File: config.mk
export PLATFORM = asap7
export DESIGN_NAME = mon_host
export DESIGN_NICKNAME = d
export VERILOG_FILES = /design/src/rtl/mon_host.sv
export SDC_FILE = /design/constraint.sdc
export NUM_CORES = 1
export LEC_CHECK = 0
export ABC_CLOCK_PERIOD_IN_PS = 330
export BUFFER_PORTS_ARGS = -buffer_cell BUFx3_ASAP7_75t_R
export CAP_MARGIN = 20
export CORE_ASPECT_RATIO = 1.75
export CORE_UTILIZATION = 41
export CORNER = TC
export DETAILED_ROUTE_END_ITERATION = 8
export SLEW_MARGIN = 20
export SYNTH_ARGS = -nofsm -noshare
export SYNTH_HDL_FRONTEND = slang
export SYNTH_SLANG_ARGS = --single-unit
export TNS_END_PERCENT = 50
File: constraint.sdc
# times in ps, capacitances in fF
create_clock -name CLK -period 330 [get_ports CLK]
set_input_delay 33 -clock CLK [delete_from_list [all_inputs] [get_ports CLK]]
set_output_delay 33 -clock CLK [all_outputs]
set_load 0.5 [all_outputs]
File: src/rtl/mon_host.sv
// Initiator side of the monitor serial protocol: frames load/dump/exec commands
// into lock-step UART byte transmits, checks each echo, and returns dump bytes.
module mon_host #(
  parameter logic [15:0] TX_GAP       = 16'hfff,
  parameter logic [23:0] ECHO_TIMEOUT = 24'hffffff
) (
  input  logic        CLK,
  input  logic        reset,
  input  logic        cmd_valid,
  output logic        cmd_ready,
  input  logic [1:0]  cmd_op,
  input  logic [15:0] cmd_addr,
  input  logic [15:0] cmd_len,
  input  logic [7:0]  wr_data,
  input  logic        wr_valid,
  output logic        wr_ready,
  output logic [7:0]  rd_data,
  output logic        rd_valid,
  output logic [7:0]  tx_byte,
  output logic        tx_transmit,
  input  logic        tx_busy,
  input  logic [7:0]  rx_byte,
  input  logic        rx_received,
  output logic        busy,
  output logic        done,
  output logic        err,
  output logic [1:0]  err_code
);

  typedef enum logic [2:0] {
    IDLE, HDR_SEND, HDR_ECHO, LD_FETCH, LD_SEND, LD_ECHO, DP_RECV, DONE_ST
  } state_t;

  state_t      state;
  logic [1:0]  op_q;
  logic [15:0] addr_q;
  logic [15:0] len_q;
  logic [15:0] remaining;
  logic [2:0]  idx;
  logic [15:0] gap;
  logic [23:0] tmo;
  logic        can_send;

  function automatic logic [7:0] hdr_byte(input logic [2:0] i, input logic [1:0] op,
                                          input logic [15:0] addr, input logic [15:0] len);
    case (i)
      3'd0:    return {6'b0, op};
      3'd1:    return 8'h00;
      3'd2:    return addr[15:8];
      3'd3:    return addr[7:0];
      3'd4:    return len[15:8];
      default: return len[7:0];
    endcase
  endfunction

  assign cmd_ready = (state == IDLE);
  assign busy      = (state != IDLE);
  assign can_send  = !tx_busy && (gap == 16'd0);

  always_ff @(posedge CLK) begin
    if (!reset) begin
      state       <= IDLE;
      op_q        <= 2'd0;
      addr_q      <= 16'd0;
      len_q       <= 16'd0;
      remaining   <= 16'd0;
      idx         <= 3'd0;
      gap         <= 16'd0;
      tmo         <= 24'd0;
      tx_byte     <= 8'd0;
      tx_transmit <= 1'b0;
      rd_data     <= 8'd0;
      rd_valid    <= 1'b0;
      wr_ready    <= 1'b0;
      done        <= 1'b0;
      err         <= 1'b0;
      err_code    <= 2'd0;
    end else begin
      tx_transmit <= 1'b0;
      rd_valid    <= 1'b0;
      done        <= 1'b0;
      err         <= 1'b0;
      // Gap keeps counting across commands so back-to-back frames stay spaced
      if (gap != 16'd0) gap <= gap - 16'd1;

      case (state)
        IDLE: begin
          if (cmd_valid) begin
            op_q      <= cmd_op;
            addr_q    <= cmd_addr;
            len_q     <= cmd_len;
            remaining <= cmd_len;
            idx       <= 3'd0;
            err_code  <= 2'd0;
            state     <= HDR_SEND;
          end
        end

        HDR_SEND: begin
          if (can_send) begin
            tx_byte     <= hdr_byte(idx, op_q, addr_q, len_q);
            tx_transmit <= 1'b1;
            gap         <= TX_GAP;
            tmo         <= ECHO_TIMEOUT;
            state       <= HDR_ECHO;
          end
        end

        HDR_ECHO: begin
          if (rx_received) begin
            if (rx_byte != tx_byte) begin
              err      <= 1'b1;
              err_code <= 2'd1;
              state    <= IDLE;
            end else if (idx == 3'd5) begin
              case (op_q)
                2'd1:    state <= LD_FETCH;
                2'd2: begin
                  tmo   <= ECHO_TIMEOUT;
                  state <= DP_RECV;
                end
                default: state <= DONE_ST;
              endcase
            end else begin
              idx   <= idx + 3'd1;
              state <= HDR_SEND;
            end
          end else if (tmo <= 24'd1) begin
            err      <= 1'b1;
            err_code <= 2'd2;
            state    <= IDLE;
          end else begin
            tmo <= tmo - 24'd1;
          end
        end

        LD_FETCH: begin
          if (remaining == 16'd0) begin
            wr_ready <= 1'b0;
            state    <= DONE_ST;
          end else if (wr_valid && wr_ready) begin
            tx_byte  <= wr_data;
            wr_ready <= 1'b0;
            state    <= LD_SEND;
          end else begin
            wr_ready <= 1'b1;
          end
        end

        LD_SEND: begin
          if (can_send) begin
            tx_transmit <= 1'b1;
            gap         <= TX_GAP;
            tmo         <= ECHO_TIMEOUT;
            state       <= LD_ECHO;
          end
        end

        LD_ECHO: begin
          if (rx_received) begin
            if (rx_byte == tx_byte) begin
              remaining <= remaining - 16'd1;
              state     <= LD_FETCH;
            end else begin
              err      <= 1'b1;
              err_code <= 2'd1;
              state    <= IDLE;
            end
          end else if (tmo <= 24'd1) begin
            err      <= 1'b1;
            err_code <= 2'd2;
            state    <= IDLE;
          end else begin
            tmo <= tmo - 24'd1;
          end
        end

        DP_RECV: begin
          if (remaining == 16'd0) begin
            state <= DONE_ST;
          end else if (rx_received) begin
            // Dump payload is forwarded as-is; the monitor does not echo it
            rd_data   <= rx_byte;
            rd_valid  <= 1'b1;
            remaining <= remaining - 16'd1;
            tmo       <= ECHO_TIMEOUT;
          end else if (tmo <= 24'd1) begin
            err      <= 1'b1;
            err_code <= 2'd2;
            state    <= IDLE;
          end else begin
            tmo <= tmo - 24'd1;
          end
        end

        DONE_ST: begin
          done  <= 1'b1;
          state <= IDLE;
        end

        default: state <= IDLE;
      endcase
    end
  end

endmodule

# == Word-level counts from Yosys, hierarchy flattened ==
# Cells that the tools add are included.
# word_totals
mem_bits_rw,0
latch_bits,0
elab_cells,153
ff_bits,119
mem_count,0
mem_bits_ro,0
output_inout_bits,25
# op_classes
add_sub_neg,4
reduce_logical,25
bitwise,3
n_eq_ne,38
n_mux,66
n_mul,0
shift,0
div,0
magnitude_cmp,1
# ops
op,n
24-bit 2-to-1 mux,9
16-bit 2-to-1 mux,8
24-bit one-hot mux with 4 select lines,1
3-bit 2-to-1 mux,16
16-bit one-hot mux with 3 select lines,1
8-bit one-hot mux with 5 select lines,1
16-bit zero test,2
16-bit by 1-bit subtractor with 16-bit output (second input constant),2
2-bit inequality test (second input constant),14
24-bit by 1-bit <= comparator with 1-bit output (second input constant),1
8-bit 2-to-1 mux,3
3-bit one-hot mux with 8 select lines,1
24-bit by 1-bit subtractor with 24-bit output (second input constant),1
3-bit == test (second input constant),6
2-bit 2-to-1 mux,9
3-bit inequality test (second input constant),6
8-bit one-hot mux with 2 select lines,1
16-bit nonzero test,1
3-bit by 2-bit == test with 1-bit output (second input constant),4
1-bit 2-to-1 mux,12
3-bit one-hot mux with 2 select lines,2
6-bit AND reduction,2
5-bit AND reduction,2
8-bit == test,1
other kinds (22),31

# == Logic depth before layout (Yosys ltp) ==
# Gate-level depths: netlist (run 1).
# depth
ltp_word,6
ltp_mapped,9
ltp_nobuf,6

# == Least setup slack after synthesis (run 1) ==
# No wires, ideal clock.
# synth_path
kind,register to register
from,reg state[0]
to,reg remaining[11]
required_time_ps,309.9
path_slack_ps,16.5
arrival_time_ps,293.4
stages_incl_launch_ff,9
period_less_slack_ps,313.5
setup_ps,20.1
n_path_buf,3
path_cell_list,DFFHQNx1 -> BUFx4f -> AND3x1 -> BUFx2 -> AND3x1 -> AO21x1 -> BUFx2 -> OR3x1 -> OA211x2
# synth_via
elab_chain_cells,3
word_cells_on_any_way,11
classes_between,7 x eq/ne; 1 x mux; 3 x reduce/logical
# synth_rtl
item,line,source
start: declaration,34,state_t state;
start signal: assignment,62,state <= IDLE;
start signal: assignment,95,state <= HDR_SEND;
start signal: assignment,105,state <= HDR_ECHO;
3-bit == test / 3-bit zero test (equally long branches),86,case (state)
2-bit inequality test (no source line) / 3-bit nonzero test (equally long branches),n/a,
6-bit AND reduction (no source line),n/a,
end signal: assignment,92,remaining <= cmd_len;
end signal: assignment,162,remaining <= remaining - 16'd1;
end signal: assignment,185,remaining <= remaining - 16'd1;
end: declaration,38,logic [15:0] remaining;
# Several ways; a longest one is shown, not always the timed one.
# A chain may end at the register's enable or synchronous reset.

# == Worst setup path after layout (run 1) ==
# layout_path
from,reg tx_byte[2]
to,reg tmo[12]
# layout_via
elab_chain_cells,3
# layout_rtl
item,line,source
start: declaration,19,"output logic [7:0] tx_byte,"
start signal: assignment,101,"tx_byte <= hdr_byte(idx, op_q, addr_q, len_q);"
start signal: assignment,142,tx_byte <= wr_data;
8-bit inequality test,111,if (rx_byte != tx_byte) begin
3-bit inequality test (no source line),n/a,
7-bit AND reduction (no source line),n/a,
end signal: assignment,133,tmo <= tmo - 24'd1;
end signal: assignment,174,tmo <= tmo - 24'd1;
end signal: assignment,192,tmo <= tmo - 24'd1;
end: declaration,41,logic [23:0] tmo;
# No other way between the ends.

==> results.yml, run 1 <==
outcome:
  outcome: "complete, no violations"
final_layout:
  mostFrequentLayoutCells: "141 x BUFx3, 119 x DFFHQNx1, 95 x BUFx2"
  areaGrowthSynthToFinish_pct: 24.3
  fin_cells: 1199
  diodes: 0
  drive_gt1_frac: 0.435
  fillers: 1337
  mostFrequentLayoutCell: "BUFx3"
  fin_area_um2: 130
  nets: 1089
power:
  power_density_nw_per_um2: 15500
  fin_total_pwr_w: 0.00200
  power_leakage_nw: 126
  peakVddDrop_uv: 5560
detailed_routing:
  wl_per_cell_um: 2.20
  drtPass1Iterations: 4
  ant_nets: 0
  drc_errors: 0
  wl_um: 2640
  wl_m2_um: 893
  wl_m3_um: 1490
  first_iter_violations: 160
  top_layer: "M5"
  vias_per_cell: 7.29
  wl_m4_um: 167
  vias: 8735
sta:
  clock.fmax_mhz: 3130
  period_minus_slack_ps: 320
  setup_ws_ps: 10.4
  finalCritPeriodShare: 0.969
  timing.setup.tns_ps: 0
  finalHoldViolCount: 0
  skew_ps: 5.41
  rsz0062_at_grt: "false"
  worst_pin_slew_ps: 134
  maxSlewViolCount: 0
  setup_viol: 0
  relSlewSlack: 0.581
logic_synthesis:
  ys_warn_count: 1
  yosysSeqAreaShare: 0.333
  synth_flop_cell: "DFFHQNx1"
  synth.avg_cell_area_um2: 0.125
  ys_ff_latch: 119
  synth.net_count: 891
  synthArstFlopShare: 0
  synth_cells: 835
  synth_cell_types: 44
  netlist_area_um2: 104
critical_path:
  critPathKind: "register to register"
  crit_chain: "XOR2x2 > AND4x1 > AND4x1 > OAI22x1 > BUFx6f > OR5x1 > OA211x2"
  cp_common_cell: "AND4x1"
  start_kind: "register"
  crit_slowest_cell: "DFFHQNx1"
  cp.required_ps: 407
  reg2reg_slack_ps: 10
  cp_max_fo: 20
  endpoint_kind: "register"
  arrival_ps: 397
  max_stage_delay_ps: 55
clocking:
  postCtsSetupBuffers: 0
  cts_tree: "done"
  clk_path_buf_depth: 2
  insertion_delay_ps: 86
  path_clk_slew_ps: 14
  cts_made_buffers: 17
  cts.root.buffer_cell: "BUFx4"
  clock-sinks: 119
  htree_levels: 4
die:
  dieArea_um2: 325
  start_util: 0.418
  io_pins: 81
  core-area_um2: 249
  rows: 77
  die_w_um: 14.1
  die_h_um: 23.1
min_path:
  hp-class: "input pin to register"
global_route:
  grt_first_pass_wirelength_um: 4110
  grt-ovfl-total: 0
  grt_pass1_vias: 8202
  grt_max_degree: 57
  track_usage: 0.101
placement:
  post-dp-hpwl_um: 1910
  place_congestion: 0.580
  place_area_um2: 117
  port-buffer-count: 80
  dp.cells: 1075
  dp_slack_ps: 14.7
run:
  cap_viol_max_count: 0
## Yosys cell counts (all sizes together), types with 2 or more instances
| library cell | count | area (µm²) |
|---|---|---|
| DFFHQN | 119 | 34.7 |
| INV | 73 | 3.25 |
| OA211 | 70 | 8.16 |
| BUF | 65 | 5.15 |
| NAND2 | 65 | 5.74 |
| AND3 | 61 | 5.45 |
| OR3 | 58 | 5.07 |
| NOR2 | 45 | 3.94 |
| AO21 | 42 | 3.67 |
| AND2 | 32 | 2.92 |
| AO32 | 28 | 3.27 |
| AOI21 | 28 | 3.27 |
| OA21 | 27 | 2.76 |
| AND4 | 24 | 2.51 |
| AOI221 | 11 | 2.25 |
| OR2 | 11 | 0.962 |
| XOR2 | 11 | 1.76 |
| AND5 | 10 | 1.34 |
| OR5 | 9 | 1.05 |
| NAND3 | 6 | 0.962 |
| OR4 | 6 | 0.612 |
| OA22 | 5 | 0.729 |
| OAI22 | 5 | 0.729 |
| OAI21 | 4 | 0.467 |
| XNOR2 | 4 | 0.642 |
| AO33 | 3 | 0.437 |
| AOI211 | 3 | 0.525 |
| AO211 | 2 | 0.467 |
| AO31 | 2 | 0.467 |
| AOI22 | 2 | 0.292 |
## where the power goes
part           total [W]  switching (W)  internal, W
combinational   0.000921       0.000465     0.000456
clock           0.000496       0.000178     0.000319
sequential      0.000587      0.0000515     0.000536
total            0.00200       0.000694      0.00131
## layout make-up
class | instances | area (µm²) | area share
multi-input combinational | 578 | 61.2 | 0.472
sequential | 119 | 34.7 | 0.268
timing repair buffer | 244 | 20.6 | 0.159
clock buffer | 27 | 5.12 | 0.0395
tap | 154 | 4.49 | 0.0346
inverter | 73 | 3.25 | 0.0251
clock inverter | 4 | 0.292 | 0.00225
## routing by layer
| metal | global-route usage | vias to the layer above |
|---|---|---|
| M7 | 0 | - |
| M6 | 0 | 0 |
| M5 | 0.0333 | 0 |
| M4 | 0.0236 | 67 |
| M3 | 0.236 | 424 |
| M2 | 0.191 | 4810 |
| M1 | - | 3434 |
## worst max-delay path, delay by kind of cell (launching register included)
kind            cells  cell delay, ps
xor+xnor            1              38
compound gates      2              54
flops               1              55
simple gates        3             132
buf+inv             1              29
## registers in the layout, summed over array words and instances, names as in the netlist, 3 cells and up
signal and flops:
addr_q 16, tmo 24, rd_data 8, state 3, remaining 16, len_q 16
idx 3, tx_byte 8, gap 16
## final timing paths
| path | start | end | cells after the start |
|---|---|---|---|
| worst min register to register | err_code[1] | err_code[1] | 1 |
| worst max register to register | tx_byte[2] | tmo[12] | 7 |
| worst min-delay path | tx_busy | state[1] | 4 |
| worst max-delay path | tx_byte[2] | tmo[12] | 7 |
## per-stage QoR
step	hold WS [ps]	utilization
final	8.04	0.520
after global routing	2.97	0.520
after CTS	4.31	0.520
after detailed placement	59.5	0.471
after global placement	59.1	0.471
after floorplan	46.8	-
## logic make-up after synthesis
| kind of cell | share of synthesized area |
|---|---|
| flip-flops | 0.333 |
| buffers and inverters | 0.0805 |
| AO/OA/AOI/OAI | 0.269 |
| XOR/XNOR | 0.0231 |
| AND/OR/NAND/NOR | 0.295 |
## repair_timing
| item | CTS | global route |
|---|---|---|
| hold buffers | 93 | 0 |
| hold endpoints to repair | 62 | 0 |
| setup endpoints to repair | 0 | 8 |
| gates resized for setup | 0 | 2 |
Power figures use the tool's default switching activity.
==> run 2: changes to the inputs <==
Settings changed: CORE_UTILIZATION 41 to 60, PLACE_DENSITY set to 0.82.
==> run 2 against run 1 <==
Register-to-register slack got worse by 10 ps; cell area decreased by 1.5%; worst hold slack gained 1.0 ps; cell count shrank 3.1%; core utilization increased by 22 points; sequential power is essentially flat; critical path depth increased by 1; routed wire length fell by 2.4%; clock skew decreased by 0.54 ps; flip-flop and latch count is the same; global-route usage grew 3.3 points; critical path type unchanged; critical endpoint is now tmo[21].
==> results.yml, run 2 (same netlist as run 1, synthesis figures left out) <==
min_path:
  hp-class: "input pin to register"
detailed_routing:
  wl_m2_um: 756
  ant_nets: 0
  drc_errors: 0
  wl_m3_um: 1490
  drtPass1Iterations: 4
  wl_m4_um: 219
  vias: 8983
  vias_per_cell: 7.73
  wl_per_cell_um: 2.21
  first_iter_violations: 375
  wl_um: 2570
clocking:
  cts_tree: "done"
  insertion_delay_ps: 85
  cts_made_buffers: 17
  htree_levels: 4
  cts.root.buffer_cell: "BUFx4"
  clk_path_buf_depth: 2
  clock-sinks: 119
  path_clk_slew_ps: 14
critical_path:
  r2r_start: "state[0]"
  cp_max_fo: 20
  endpoint_kind: "register"
  critPathLaunch: "state[0]"
  reg2reg_slack_ps: 0.05
  critPathKind: "register to register"
  endpoint: "tmo[21]"
  ff2ff_path_depth: 8
  cp.required_ps: 407
  start_kind: "register"
  arrival_ps: 407
  r2r-end: "tmo[21]"
outcome:
  outcome: "complete, no violations"
final_layout:
  drive_gt1_frac: 0.429
  multi_input_area_um2: 61.2
  largest-register: "tmo"
  utilization: 0.744
  seqCellArea_um2: 34.7
  mostFrequentLayoutCell: "BUFx3"
  largest_register_ff_count: 24
  fin_cells: 1162
  diodes: 0
  nets: 1078
  fillers: 780
  mostFrequentLayoutCells: "131 x BUFx3, 119 x DFFHQNx1, 94 x BUFx2"
  areaGrowthSynthToFinish_pct: 22.5
die:
  core-area_um2: 172
  io_pins: 81
  start_util: 0.607
  dieArea_um2: 233
  die_h_um: 19.4
  rows: 64
  die_w_um: 12.0
sta:
  finalCritPeriodShare: 1.00
  maxSlewViolCount: 0
  timing.setup.tns_ps: 0
  skew_ps: 4.87
  worst_pin_slew_ps: 216
  clock.fmax_mhz: 3030
  relSlewSlack: 0.326
  period_minus_slack_ps: 330
  setup_viol: 0
  finalHoldViolCount: 0
  rsz0062_at_grt: "true"
power:
  power_density_nw_per_um2: 15600
  peakVddDrop_uv: 7420
  power_leakage_nw: 123
placement:
  dp.cells: 1037
  place_congestion: 0.598
  post-dp-hpwl_um: 1820
  port-buffer-count: 80
global_route:
  grt-ovfl-total: 0
  track_usage: 0.134
  grt_first_pass_wirelength_um: 4000
  grt_util_m3: 0.315
  m4_usage: 0.0259
  grt_pass1_vias: 8466
  use_m2: 0.247
  grt_max_degree: 109
  busiest_layer: "M3"
run:
  cap_viol_max_count: 0
[run 2: how the worst min path moves through the flow]
stage,start,to,slack (ps),cells after the start
finish,tx_busy,state[1],9,4
global route,tx_busy,state[1],6,4
CTS,wr_data[4],tx_byte[4],0.04,3
detailed placement,err_code[1],err_code[1],60,1
global placement,err_code[1],err_code[1],60,1
floorplan,cmd_len[0],remaining[0],47,2
[run 2: area by class of cell]
class                      instances  share of cell area
clock inverter                     4             0.00251
timing repair buffer             233               0.154
sequential                       119               0.272
clock buffer                      27              0.0382
inverter                          73              0.0255
multi-input combinational        578               0.479
tap                              128              0.0292
[run 2: report_power, final]
part	leakage [nW]	switching, W	internal (W)	total (W)
Sequential	26.5	0.0000543	0.000536	0.000590
Clock	7.47	0.000177	0.000302	0.000479
Combinational	89.2	0.000467	0.000452	0.000920
Total	123	0.000699	0.00129	0.00199
[run 2: metal layers]
layer | share of wire | up-vias
M4 | 0.085 | 98
M7 | 0 | -
M6 | 0 | 0
M2 | 0.29 | 4841
M3 | 0.58 | 632
M5 | 0.041 | 0
M1 | - | 3412
[run 2: worst max-delay path: stages, from the launching register on]
cell and delay (ps):
DFFHQNx1 62, BUFx3 28, INVx1 14, AND3x1 51, OR2x2 38, NOR2x1 16
BUFx6f 26, OR5x1 43, OA211x2 37
[run 2: repair_timing]
action | 4_1_cts | 5_1_grt
setup buffers | 0 | 2
resized for setup | 1 | 1
hold buffers | 87 | 5
gates cloned | 0 | 0
pin swaps | 0 | 4
endpoints found under the hold margin | 56 | 5
setup endpoints to repair | 7 | 30
[run 2: metrics by stage]
stage / power, W / cell area, µm² / hold slack, ps / worst slack [ps]
after detailed placement: 0.00148 / 116 / 59.6 / 0.542
after floorplan: 0.00133 / 104 / 46.8 / 16.5
final: 0.00199 / 128 / 9.07 / 0.0500
after global routing: 0.00204 / 128 / 6.18 / -1.99
after CTS: 0.00197 / 127 / 0.0431 / 0.00305
after global placement: 0.00147 / 116 / 60.3 / 5.02
